[config.mk]
export PLATFORM = ihp-sg13g2
export DESIGN_NAME = spi_frame_rx
export DESIGN_NICKNAME = d
export VERILOG_FILES = /design/src/rtl/spi_frame_rx_pkg.sv /design/src/rtl/spi_frame_rx_sync.sv /design/src/rtl/spi_frame_rx.sv
export SDC_FILE = /design/constraint.sdc
export NUM_CORES = 1
export LEC_CHECK = 0
export ABC_CLOCK_PERIOD_IN_PS = 4550
export BUFFER_PORTS_ARGS = -buffer_cell sg13g2_buf_4
export CAP_MARGIN = 20
export CORE_MARGIN = 22
export CORE_UTILIZATION = 45
export DETAILED_ROUTE_END_ITERATION = 10
export PLACE_DENSITY_LB_ADDON = 0.15
export RECOVER_POWER = 100
export SLEW_MARGIN = 20
export SYNTH_ARGS = -nofsm -noshare
export SYNTH_HDL_FRONTEND = slang
export SYNTH_SLANG_ARGS = --single-unit
[constraint.sdc]
create_clock -name clk -period 4.55 [get_ports clk]
set_clock_uncertainty 0.2 [all_clocks]
set_input_delay 0.455 -clock clk [delete_from_list [all_inputs] [get_ports clk]]
set_output_delay 0.455 -clock clk [all_outputs]
set_load 0.02 [all_outputs]
[src/rtl/spi_frame_rx_pkg.sv]
// spi_frame_rx_pkg: shared defaults and FSM state encoding for the dual-lane SPI frame receiver
package spi_frame_rx_pkg;
   localparam int NBITS_DEF = 32;
   localparam int CNT_W_DEF = 16;
   typedef enum logic [1:0] {WAIT_HIGH, IDLE, SHIFT} state_t;
endpackage

[src/rtl/spi_frame_rx_sync.sv]
// sync_edge: multi-flop synchroniser plus history flop, giving level, rise and fall per bit
module sync_edge #(
   parameter int STAGES = 2,
   parameter int W = 1
) (
   input  logic         clk,
   input  logic         reset,
   input  logic [W-1:0] din,
   output logic [W-1:0] level,
   output logic [W-1:0] rise,
   output logic [W-1:0] fall
);
   logic [W-1:0] sync [STAGES];
   logic [W-1:0] hist;
   always_ff @(posedge clk or posedge reset)
      if (reset) begin
         for (int i = 0; i < STAGES; i++) sync[i] <= '0;
         hist <= '0;
      end else begin
         sync[0] <= din;
         for (int i = 1; i < STAGES; i++) sync[i] <= sync[i-1];
         hist <= sync[STAGES-1];
      end
   assign level = sync[STAGES-1];
   assign rise = level & ~hist;
   assign fall = ~level & hist;
endmodule

[src/rtl/spi_frame_rx.sv]
// spi_frame_rx: dual-lane SPI frame receiver; commits a word pair only on a well-formed frame
module spi_frame_rx
   import spi_frame_rx_pkg::*;
#(
   parameter int NBITS = NBITS_DEF,
   parameter int SYNC_STAGES = 2,
   parameter int TIMEOUT = 1024,
   parameter int CNT_W = CNT_W_DEF
) (
   input  logic             clk,
   input  logic             reset,
   input  logic             en,
   input  logic             sck,
   input  logic             ssel,
   input  logic             data_in0,
   input  logic             data_in1,
   output logic [NBITS-1:0] rx_out0,
   output logic [NBITS-1:0] rx_out1,
   output logic             rdy,
   output logic             valid,
   output logic             frame_err,
   output logic [CNT_W-1:0] frame_cnt,
   output logic [CNT_W-1:0] err_cnt
);
   localparam int BW = $clog2(NBITS + 1);
   localparam int TW = $clog2(TIMEOUT + 1);
   state_t state, state_nxt;
   logic sck_rise, ssel_lvl, ssel_rise, ssel_fall;
   logic sck_unused_lvl, sck_unused_fall;
   logic [1:0] data, data_rise_unused, data_fall_unused;
   logic [NBITS-1:0] sr0, sr1;
   logic [BW-1:0] bit_cnt;
   logic [TW-1:0] tmo_cnt;
   logic overrun, start, commit, reject;
   sync_edge #(.STAGES(SYNC_STAGES), .W(1)) u_sck (
      .clk(clk), .reset(reset), .din(sck),
      .level(sck_unused_lvl), .rise(sck_rise), .fall(sck_unused_fall)
   );
   sync_edge #(.STAGES(SYNC_STAGES), .W(1)) u_ssel (
      .clk(clk), .reset(reset), .din(ssel),
      .level(ssel_lvl), .rise(ssel_rise), .fall(ssel_fall)
   );
   sync_edge #(.STAGES(SYNC_STAGES), .W(2)) u_data (
      .clk(clk), .reset(reset), .din({data_in1, data_in0}),
      .level(data), .rise(data_rise_unused), .fall(data_fall_unused)
   );
   always_comb begin
      state_nxt = state;
      start = 1'b0;
      commit = 1'b0;
      reject = 1'b0;
      case (state)
         WAIT_HIGH: state_nxt = ssel_lvl ? IDLE : WAIT_HIGH;
         IDLE: begin
            start = en && ssel_fall;
            state_nxt = start ? SHIFT : IDLE;
         end
         SHIFT:
            if (!en) state_nxt = WAIT_HIGH;
            else if (ssel_rise) begin
               state_nxt = IDLE;
               commit = (bit_cnt == BW'(NBITS)) && !overrun;
               reject = !commit;
            end else if (tmo_cnt >= TW'(TIMEOUT)) begin
               state_nxt = WAIT_HIGH;
               reject = 1'b1;
            end
         default: state_nxt = WAIT_HIGH;
      endcase
   end
   always_ff @(posedge clk or posedge reset)
      if (reset) begin
         state <= WAIT_HIGH;
         sr0 <= '0;
         sr1 <= '0;
         bit_cnt <= '0;
         tmo_cnt <= '0;
         overrun <= 1'b0;
         rx_out0 <= '0;
         rx_out1 <= '0;
         rdy <= 1'b0;
         valid <= 1'b0;
         frame_err <= 1'b0;
         frame_cnt <= '0;
         err_cnt <= '0;
      end else begin
         state <= state_nxt;
         rdy <= commit;
         frame_err <= reject;
         if (start) begin
            sr0 <= '0;
            sr1 <= '0;
            bit_cnt <= '0;
            tmo_cnt <= '0;
            overrun <= 1'b0;
         end else if (state == SHIFT) begin
            // an SCK edge coinciding with the closing ssel edge is not part of the frame
            if (sck_rise && !ssel_rise) begin
               tmo_cnt <= '0;
               if (bit_cnt == BW'(NBITS)) overrun <= 1'b1;
               else begin
                  sr0 <= {sr0[NBITS-2:0], data[0]};
                  sr1 <= {sr1[NBITS-2:0], data[1]};
                  bit_cnt <= bit_cnt + 1'b1;
               end
            end else tmo_cnt <= tmo_cnt + 1'b1;
         end
         if (commit) begin
            rx_out0 <= sr0;
            rx_out1 <= sr1;
            valid <= 1'b1;
            if (frame_cnt != '1) frame_cnt <= frame_cnt + 1'b1;
         end
         if (reject && err_cnt != '1) err_cnt <= err_cnt + 1'b1;
      end
endmodule
==> results of run 1 <==
cells in the mapped netlist (11+ instances only):
master      n  area share, %
dfrbpq_1  193             64
nand2_1   157            7.7
a21oi_1    73            4.5
mux2_1     71            8.7
nor2_1     24            1.2
xor2_1     20            2.0
buf_1      19           0.93
inv_1      14           0.51
nand3_1    14           0.85
nand4_1    13           0.95
xnor2_1    12            1.2
o21ai_1    11           0.67
registers in the layout, indices dropped and copies added, names as in the netlist:
| name | count |
|---|---|
| rx_out0 | 32 |
| rx_out1 | 32 |
| sr0 | 32 |
| sr1 | 32 |
| err_cnt | 16 |
| frame_cnt | 16 |
| tmo_cnt | 11 |
| bit_cnt | 6 |
| state | 2 |
| u_data.level | 2 |
| u_data.sync | 2 |
| frame_err | 1 |
| overrun | 1 |
| rdy | 1 |
| u_sck.hist | 1 |
| u_sck.level | 1 |
| u_sck.sync | 1 |
| u_ssel.hist | 1 |
| u_ssel.level | 1 |
| u_ssel.sync | 1 |
| valid | 1 |
worst reg2reg max path: stages, from the launching register on:
cell	delay (ns)
dfrbpq_1	0.22
nor4_1	0.28
nand2_1	0.25
or4_1	0.39
buf_1	0.22
buf_1	0.21
buf_1	0.20
buf_1	0.21
mux2_1	0.17
power groups by stage:
stage | clock network (mW) | registers, mW | logic [mW]
after detailed placement | 0 | 2.37 | 0.0860
after floorplan | 0 | 2.38 | 0.0659
after global placement | 0 | 2.37 | 0.0826
after CTS | 1.56 | 2.35 | 0.0895
final | 1.54 | 2.35 | 0.0833
after global routing | 1.64 | 2.35 | 0.0939
through the flow:
step	hold slack [ns]	setup slack [ns]	area (sq um)
2_1_floorplan	-0.0164	0.413	14900
3_3_place_gp	-0.0142	2.05	16400
3_5_place_dp	-0.0158	1.98	16400
4_1_cts	0.000981	2.24	18000
5_1_grt	0.00192	1.94	17200
6_report	-0.00383	2.08	17200
cells by family (layout without fill, tap and decap cells):
logic type                after synthesis  after routing
muxes                                  71             71
xor gates and xnor gates               32             32
AOI/OAI and AO/OA                      84             84
DFF                                   193            193
and+or+nand+nor                       271            271
buffers and inverters                  55            243
repair_timing:
action                     in CTS  in global routing
hold buffers                    6                  0
hold endpoints to repair        6                  0
gates resized for setup         0                  0
setup endpoints to repair       0                  0
final timing paths:
path	startpoint	endpoint	slack, ns	depth (start not counted)
worst max-delay path	bit_cnt[0]$_DFFE_PP0P_	rx_out1[23]$_DFFE_PP0P_	2.08	8
min in group asynchronous	reset	sr0[30]$_DFFE_PP0P_	0.39	2
worst min-delay path	u_data.sync[3]$_DFF_PP0_	u_data.level[1]$_DFF_PP0_	-0.004	0
worst max register to register	bit_cnt[0]$_DFFE_PP0P_	rx_out1[23]$_DFFE_PP0P_	2.08	8
max in group asynchronous	reset	err_cnt[3]$_DFFE_PP0P_	2.82	6
worst min register to register	u_data.sync[3]$_DFF_PP0_	u_data.level[1]$_DFF_PP0_	-0.004	0
layout make-up:
class	count	area (sq um)	share of cell area (%)
clock buffer	49	1500	8.73
clock inverter	1	5.44	0.0316
inverter	15	87.1	0.506
multi-input combinational	458	4780	27.8
sequential	193	9450	54.9
timing repair buffer	178	1390	8.07
metal layers:
layer,vias up,routed length [um]
Metal2,2493,12900
Metal4,0,83
Metal1,2912,-
Metal5,-,0
Metal3,30,11300
==> out/metrics.yaml, run 1 <==
h-tree-depth: 5
critPathArrivalTime_ns: 2.52
power_frac_comb_pct: 2.1
fp.dieW_um: 226
start_util_pct: 46.1
grt_max_degree: 17
grt_pass1_wl_um: 39700
fin_util_pct: 53.4
seqPwrFrac_pct: 59.1
netSwitchingPower_uw: 572
yosysSeqAreaShare_pct: 63.6
n_antenna_cell: 0
p_int_mw: 3.40
coreArea_sq_um: 32200
final_common_cell: "dfrbpq_1"
place_hpwl_um: 18600
cts_tree: "done"
drt_iter0_markers: 206
syn_area_sq_um: 14900
final_cell_mix: "dfrbpq_1, buf_1, nand2_1, a21oi_1, mux2_1"
failed_checks: "hold timing, fanout limit"
synth.avg_cell_area_sq_um: 21.1
ant_nets: 0
min_period_ns: 2.47
path_max_fanout: 8
finalHoldViolations: 2
drt-total-wl_um: 24300
cp_cell_sequence: "nor4_1 > nand2_1 > or4_1 > buf_1 > buf_1 > buf_1 > buf_1 > mux2_1"
cp_top_family: "simple AND/OR/NAND/NOR gates"
clockBufferDepth: 3
worstSetupEndpointType: "flip-flop"
timing.fmax_ghz: 0.405
die_area_sq_um: 51000
rsz0062_at_grt: "no"
netSwitchingFraction_pct: 14.4
cp_slowest_cell: "or4_1"
ys_warn_count: 1
worst_slew_pin_slew_ns: 0.502
finalCritPeriodShare_pct: 54.2
synthMuxAreaShare_pct: 8.67
grt_pass1_vias: 5963
synth_compound_area_share_pct: 5.13
viasPerCell: 6.08
pin_count: 106
p_clk_share_pct: 38.8
holdWs_ns: -0.00383
grt_usage_pct: 6.57
wl_per_cell_um: 27.2
ys_ff_latch: 193
gr-usage-metal3_pct: 10.8
synth-main-ff-cell: "dfrbpq_1"
grt.metal2_usage_pct: 16.0
synth.distinct_cells: 32
cpPeakStageDelay_ns: 0.39
cts_root_buf: "buf_8"
area_growth_syn_to_layout_pct: 15.9
antenna_found_initial: 0
drv_fanout: 1
cts_sinks: 193
drc: 0
synth_comb_area_leader: "simple AND/OR/NAND/NOR gates"
synthCells: 706
setup_viol: 0
synthSimpleGateAreaFrac_pct: 15.8
numPortBuffers: 105
worstHoldPathType: "flip-flop to flip-flop"
layout-drive-gt1-share_pct: 5.70
path_class: "flip-flop to flip-flop"
syn_nets: 713
vias: 5435
cpMostUsedCell: "buf_1"
p_leak_nw: 1040
grtUsagemetal4_pct: 0
numCtsBuffers: 49
status: "finished with violations"
insertion_delay_ns: 0.37
maxCapViolations: 0
cp-start-kind: "flip-flop"
crit_buf_inv: 4
power_mw: 3.97
core.rowCount: 47
slew-limit-headroom_pct: 80.0
clk_pin_slew_worst_paths_ns: 0.03
grt-ovfl-total: 0
place_inst: 838
synth_xor_area_share_pct: 3.12
drv_slew: 0
fin_setup_tns_ns: 0
power_density_nw_per_um2: 231
peakVddDrop_mv: 3.03
top_usage_layer: "Metal2"
layout.cells.non_filler: 894
postCtsSetupBuffers: 0
nWellTaps: 0
first_pass_iters: 4
cp.required_ns: 4.60
num-nets-final: 902
place.gp.congestion: 0.552
die_h_um: 226
fillers: 1729
(Power assumes the default switching activity.)
==> run 2, diff against run 1 <==
--- a/config.mk
+++ b/config.mk
@@ -5,7 +5,7 @@
 export SDC_FILE = /design/constraint.sdc
 export NUM_CORES = 1
 export LEC_CHECK = 0
-export ABC_CLOCK_PERIOD_IN_PS = 4550
+export ABC_CLOCK_PERIOD_IN_PS = 2200
 export BUFFER_PORTS_ARGS = -buffer_cell sg13g2_buf_4
 export CAP_MARGIN = 20
 export CORE_MARGIN = 22
==> constraint.sdc (replaced) <==
create_clock -name clk -period 2.2 [get_ports clk]
set_clock_uncertainty 0.2 [all_clocks]
set_input_delay 0.22 -clock clk [delete_from_list [all_inputs] [get_ports clk]]
set_output_delay 0.22 -clock clk [all_outputs]
set_load 0.02 [all_outputs]
==> out/metrics.yaml, run 2 (synthesis gave the netlist of run 1 again) <==
failed_checks: "fanout limit"  # was hold timing, fanout limit
numPortBuffers: 105  # unchanged
cts_hold_buf: 9  # was 6
netSwitchingPower_mw: 1.19  # was 572 uW
holdWs_ns: 0.000112  # was -0.00383 ns
viasPerCell: 6.17  # was 6.08
grt-ovfl-total: 0  # unchanged
maxCapViolations: 0  # unchanged
place.gp.congestion: 0.547  # was 0.552
wl_per_cell_um: 27.4  # was 27.2 um
drv_slew: 0  # unchanged
final_cell_mix: "dfrbpq_1, buf_1, nand2_1, a21oi_1, mux2_1"  # unchanged
fillers: 1729  # unchanged
min_period_ns: 1.99  # was 2.47 ns
cp.required_ns: 2.25  # was 4.60 ns
power_density_nw_per_um2: 473  # was 231 nW/um^2
clockBufferDepth: 3  # unchanged
antenna_found_initial: 0  # unchanged
metal2_length_um: 13200  # was 12900 um
drt_iter0_markers: 266  # was 206
critPathArrivalTime_ns: 2.05  # was 2.52 ns
worstSetupEndpointType: "flip-flop"  # unchanged
setup_viol: 0  # unchanged
numCtsBuffers: 49  # unchanged
area_growth_syn_to_layout_pct: 17.0  # was 15.9%
path_class: "flip-flop to flip-flop"  # unchanged
place_ws_ns: 0.311  # was 1.98 ns
grt_max_degree: 17  # unchanged
cts_resized: 0  # unchanged
start_util_pct: 46.1  # unchanged
cts_tree: "done"  # unchanged
rsz0062_at_grt: "no"  # unchanged
dpl-instance-area_sq_um: 16500  # was 16400 sq um
fin_setup_tns_ns: 0  # unchanged
coreArea_sq_um: 32200  # unchanged
worstHoldPathType: "flip-flop to flip-flop"  # unchanged
drc: 0  # unchanged
grt_usage_pct: 6.65  # was 6.57%
place_inst: 852  # was 838
layout-drive-gt1-share_pct: 6.15  # was 5.70%
final_common_cell: "dfrbpq_1"  # unchanged
cpPeakStageDelay_ns: 0.48  # was 0.39 ns
finalCritPeriodShare_pct: 90.5  # was 54.2%
first_pass_iters: 4  # unchanged
drt-total-wl_um: 25000  # was 24300 um
num-nets-final: 919  # was 902
fp.dieW_um: 226  # unchanged
n_antenna_cell: 0  # unchanged
grt_pass1_wl_um: 40000  # was 39700 um
path_max_fanout: 6  # was 8
postLayoutCellArea_sq_um: 17400  # was 17200 sq um
p_leak_nw: 1030  # was 1040 nW
cts_sinks: 193  # unchanged
seqPwrFrac_pct: 59.0  # was 59.1%
die_h_um: 226  # unchanged
cp_slowest_cell: "nor4_1"  # was or4_1
worst_slew_pin_slew_ns: 0.479  # was 0.502 ns
finalHoldViolations: 0  # was 2
drv_fanout: 1  # unchanged
slew-limit-headroom_pct: 80.9  # was 80.0%
cp_cell_sequence: "nor4_1 > nand4_1 > nor4_1 > nand4_1 > nor2b_1"  # was nor4_1 > nand2_1 > or4_1 > buf_1 > buf_1 > buf_1 > buf_1 > mux2_1
netSwitchingFraction_pct: 14.5  # was 14.4%
core.rowCount: 47  # unchanged
setup_ws_ns: 0.209  # was 2.08 ns
dr_wl_metal3_um: 11500  # was 11300 um
postCtsSetupBuffers: 0  # unchanged
vias: 5620  # was 5435
clk_pin_slew_worst_paths_ns: 0.03  # about the same
pin_count: 106  # unchanged
insertion_delay_ns: 0.37  # about the same
cts_root_buf: "buf_8"  # unchanged
ant_nets: 0  # unchanged
nWellTaps: 0  # unchanged
p_clk_share_pct: 38.8  # about the same
wl_metal4_um: 276  # was 83 um
die_area_sq_um: 51000  # unchanged
grt_pass1_vias: 5981  # was 5963
cp-start-kind: "flip-flop"  # unchanged
place_hpwl_um: 19000  # was 18600 um
peakVddDrop_mv: 13.0  # was 3.03 mV
power_frac_comb_pct: 2.2  # was 2.1%
status: "finished with violations"  # unchanged
timing.fmax_ghz: 0.502  # was 0.405 GHz
h-tree-depth: 5  # unchanged
regToRegSetupSlack_ns: 0.21  # was 2.08 ns
p_int_mw: 7.04  # was 3.40 mW
layout.cells.non_filler: 911  # was 894
[run 2: power groups by stage]
stage	registers, mW	logic (mW)	clock network (mW)
final	4.86	0.180	3.19
after global routing	4.86	0.202	3.37
after CTS	4.86	0.195	3.24
after detailed placement	4.90	0.183	0
after global placement	4.90	0.177	0
after floorplan	4.89	0.136	0
[run 2: path summary, 6_finish.rpt]
check | endpoint | cells past startpoint | start
setup / recovery | frame_cnt[14]$_DFFE_PP0P_ | 5 | bit_cnt[0]$_DFFE_PP0P_
hold / removal | u_ssel.level$_DFF_PP0_ | 0 | u_ssel.sync[1]$_DFF_PP0_
setup reg to reg | frame_cnt[14]$_DFFE_PP0P_ | 5 | bit_cnt[0]$_DFFE_PP0P_
hold reg to reg | u_ssel.level$_DFF_PP0_ | 0 | u_ssel.sync[1]$_DFF_PP0_
max in group asynchronous | sr1[22]$_DFFE_PP0P_ | 6 | reset
min in group asynchronous | rx_out0[28]$_DFFE_PP0P_ | 3 | reset
[run 2: metal layers]
layer   global-route usage (%)  share of wire, %  up-vias
Metal1                       -                 -     2948
Metal4                  0.0518               1.1        0
Metal2                    16.5                53     2621
Metal5                       0                 0        -
Metal3                    10.7                46       51
[run 2: area by class of cell]
type	count	area [sq um]	area share [%]
inverter	15	87.1	0.501
sequential	193	9450	54.4
multi-input combinational	458	4800	27.6
clock inverter	1	5.44	0.0313
timing repair buffer	195	1550	8.89
clock buffer	49	1500	8.65
[run 2: metrics by stage]
step	total power, mW	utilization, %
after floorplan	5.03	-
after global placement	5.07	51.3
after detailed placement	5.08	51.3
after CTS	8.29	56.4
after global routing	8.44	54.0
final	8.23	54.0
[run 2: critical path, delay by kind of cell (launching register included)]
family,cells,cell delay [ns]
DFF,1,0.22
and+or+nand+nor,5,1.45
==> run 3, diff against run 2 <==
--- a/config.mk
+++ b/config.mk
@@ -5,7 +5,8 @@
 export SDC_FILE = /design/constraint.sdc
 export NUM_CORES = 1
 export LEC_CHECK = 0
-export ABC_CLOCK_PERIOD_IN_PS = 2200
+export ABC_AREA = 1
+export ABC_CLOCK_PERIOD_IN_PS = 1890
 export BUFFER_PORTS_ARGS = -buffer_cell sg13g2_buf_4
 export CAP_MARGIN = 20
 export CORE_MARGIN = 22
@@ -13,6 +14,7 @@
 export DETAILED_ROUTE_END_ITERATION = 10
 export PLACE_DENSITY_LB_ADDON = 0.15
 export RECOVER_POWER = 100
+export SKIP_LAST_GASP = 1
 export SLEW_MARGIN = 20
 export SYNTH_ARGS = -nofsm -noshare
 export SYNTH_HDL_FRONTEND = slang
==> constraint.sdc (replaced) <==
create_clock -name clk -period 1.89 [get_ports clk]
set_clock_uncertainty 0.2 [all_clocks]
set_input_delay 0.189 -clock clk [delete_from_list [all_inputs] [get_ports clk]]
set_output_delay 0.189 -clock clk [all_outputs]
set_load 0.02 [all_outputs]
==> out/metrics.yaml, run 3 <==
area_growth_syn_to_layout_pct: 23.9  # was 17.0%
layout-drive-gt1-share_pct: 13.1  # was 6.15%
cp_slowest_cell: "dfrbpq_2"  # was nor4_1
synth-main-ff-cell: "dfrbpq_1"  # unchanged
drt_iter0_markers: 169  # was 266
cts_sinks: 193  # unchanged
cpMostUsedCell: "nand2_2"
dr_wl_metal3_um: 11900  # was 11500 um
yosys-top-cells-area: "dfrbpq_1, nand3_1, a21oi_1"  # was dfrbpq_1, mux2_1, nand2_1
metal2_length_um: 13800  # was 13200 um
slew-limit-headroom_pct: 89.2  # was 80.9%
power_mw: 9.85  # was 8.23 mW
hold_start: "u_sck.level$_DFF_PP0_"  # was u_ssel.sync[1]$_DFF_PP0_
ys_warn_count: 1  # unchanged
fp.dieW_um: 225  # was 226 um
core.rowCount: 47  # unchanged
worstSetupEndpointType: "flip-flop"  # unchanged
ant_nets: 0  # unchanged
cpPeakStageDelay_ns: 0.19  # was 0.48 ns
p_leak_nw: 973  # was 1030 nW
path_max_fanout: 7  # was 6
cts_tree: "done"  # unchanged
clk_pin_slew_worst_paths_ns: 0.03  # about the same
finalHoldViolations: 0  # unchanged
synth.distinct_cells: 27  # was 32
nWellTaps: 0  # unchanged
rsz0062_at_grt: "yes"  # was no
cts_root_buf: "buf_8"  # unchanged
syn_nets: 828  # was 713
insertion_delay_ns: 0.37  # about the same
status: "finished with violations"  # unchanged
ys_top_cells_by_count: "dfrbpq_1, nand3_1, inv_1"  # was dfrbpq_1, nand2_1, a21oi_1
cp.required_ns: 1.94  # was 2.25 ns
timing.fmax_ghz: 0.568  # was 0.502 GHz
n_antenna_cell: 0  # unchanged
first_pass_iters: 4  # unchanged
yosysSeqAreaShare_pct: 64.0  # was 63.6%
synth.avg_cell_area_sq_um: 18.0  # was 21.1 sq um
drv_slew: 0  # unchanged
grt_max_degree: 17  # unchanged
synthCells: 821  # was 706
place.gp.congestion: 0.521  # was 0.547
synth_top_area_share_pct: 64.0  # was 63.6%
grt_pass1_wl_um: 42000  # was 40000 um
die_h_um: 225  # was 226 um
synth_largest_area_cell: "dfrbpq_1"  # unchanged
grt_pass1_vias: 6652  # was 5981
wl_per_cell_um: 23.8  # was 27.4 um
failed_checks: "fanout limit"  # unchanged
viasPerCell: 5.70  # was 6.17
fin_setup_tns_ns: 0  # unchanged
ys_ff_latch: 193  # unchanged
setup_viol: 0  # unchanged
power_density_nw_per_um2: 538  # was 473 nW/um^2
cp-start-kind: "flip-flop"  # unchanged
wl_metal4_um: 273  # was 276 um
cp_top_family: "simple AND/OR/NAND/NOR gates"  # unchanged
critPathArrivalTime_ns: 1.81  # was 2.05 ns
fin_util_pct: 56.9  # was 54.0%
worst_slew_pin_slew_ns: 0.271  # was 0.479 ns
die_area_sq_um: 50700  # was 51000 sq um
h-tree-depth: 5  # unchanged
vias: 6236  # was 5620
path_class: "flip-flop to flip-flop"  # unchanged
synth.most_common_cell: "dfrbpq_1"  # unchanged
grt_usage_pct: 6.95  # was 6.65%
syn_area_sq_um: 14800  # was 14900 sq um
antenna_found_initial: 0  # unchanged
drt-total-wl_um: 26000  # was 25000 um
maxCapViolations: 0  # unchanged
cp-startpoint: "err_cnt[0]$_DFFE_PP0P_"  # was bit_cnt[0]$_DFFE_PP0P_
numPortBuffers: 105  # unchanged
setup_ws_ns: 0.130  # was 0.209 ns
place_ws_ns: -0.280  # was 0.311 ns
pin_count: 106  # unchanged
reg2reg_from: "err_cnt[0]$_DFFE_PP0P_"  # was bit_cnt[0]$_DFFE_PP0P_
final_common_cell: "buf_1"  # was dfrbpq_1
crit_buf_inv: 1  # was 0
drc: 0  # unchanged
start_util_pct: 45.9  # was 46.1%
min_period_ns: 1.76  # was 1.99 ns
grt-ovfl-total: 0  # unchanged
numCtsBuffers: 49  # unchanged
cp_cell_sequence: "nand2_2 > nor2b_2 > nand2_2 > nor2b_2 > nand2_2 > nor2b_2 > nand2_2 > nor2b_2 > nand4_1 > nor2_2 > nand3_1 > nand2_2 > buf_4 > nand2_1 > nand2_1"  # was nor4_1 > nand4_1 > nor4_1 > nand4_1 > nor2b_1
clockBufferDepth: 3  # unchanged
finalCritPeriodShare_pct: 93.1  # was 90.5%
coreArea_sq_um: 32100  # was 32200 sq um
peakVddDrop_mv: 5.65  # was 13.0 mV
place_hpwl_um: 19200  # was 19000 um
num-nets-final: 1101  # was 919
drv_fanout: 1  # unchanged
worstHoldPathType: "flip-flop to flip-flop"  # unchanged
final_cell_mix: "buf_1, dfrbpq_1, nand3_1, inv_1, nor2_1"  # was dfrbpq_1, buf_1, nand2_1, a21oi_1, mux2_1
-- run 3: changes by cell type after synthesis, sizes merged, moves of 7 or more --
cell,change
and3,-7
nor2b,+12
xor2,-12
nor2,+68
inv,+79
o21ai,+61
nand2,-83
nand3,+88
and4,-9
nor3,+12
mux2,-71
nand4,-9
-- run 3: cell families (layout without fill, tap and decap cells) --
kind of cell / Yosys count / after routing / synth area share (%)
DFF: 193 / 193 / 64.0
buffers and inverters: 139 / 412 / 6.18
AOI/OAI and AO/OA: 147 / 147 / 9.06
and+or+nand+nor: 321 / 321 / 18.7
xor gates and xnor gates: 21 / 21 / 2.06
-- run 3: layer usage --
layer   global-route usage (%)  share of wire [%]  up-vias
Metal5                       0                  0        -
Metal4                  0.0607                1.1        0
Metal3                    11.5                 46       52
Metal2                    16.8                 53     2799
Metal1                       -                  -     3385
-- run 3: final cells by class --
type / count / area, sq um
clock buffer: 50 / 1510
clock inverter: 1 / 5.44
fill: 1751 / 13900
inverter: 94 / 515
multi-input combinational: 489 / 4440
sequential: 193 / 9470
timing repair buffer: 267 / 2340
-- run 3: report_power, final --
part	switching (mW)	internal, mW	total (mW)
clock network	1.20	2.52	3.72
registers	0.0601	5.76	5.82
logic	0.189	0.119	0.308
total	1.45	8.39	9.85
-- run 3: final timing paths --
path                                                to  slack [ns]  cells after the start
worst max-delay path            err_cnt[0]$_DFFE_PP0P_        0.13                     15
worst min-delay path              u_sck.hist$_DFF_PP0_       0.005                      0
worst max register to register  err_cnt[0]$_DFFE_PP0P_        0.13                     15
worst min register to register    u_sck.hist$_DFF_PP0_       0.005                      0
max in group asynchronous       err_cnt[9]$_DFFE_PP0P_        0.26                      6
min in group asynchronous        u_sck.level$_DFF_PP0_        0.58                      4
-- run 3: timing repair --
action                                  CTS  global route
endpoints found under the setup margin   23            85
hold buffers                             13             0
pin swaps                                 1             6
hold endpoints to repair                 13             0
gates resized for setup                   7            11
setup buffers                             2            10
-- run 3: metrics by stage --
| stage | instances | instance area [sq um] | hold WS [ns] |
|---|---|---|---|
| floorplan | 821 | 14800 | -0.0164 |
| global placement | 1014 | 17000 | -0.0158 |
| detailed placement | 1018 | 17100 | -0.0158 |
| CTS | 1084 | 18800 | 0.00262 |
| global route | 1094 | 18300 | 0.0173 |
| finish | 1094 | 18300 | 0.00494 |
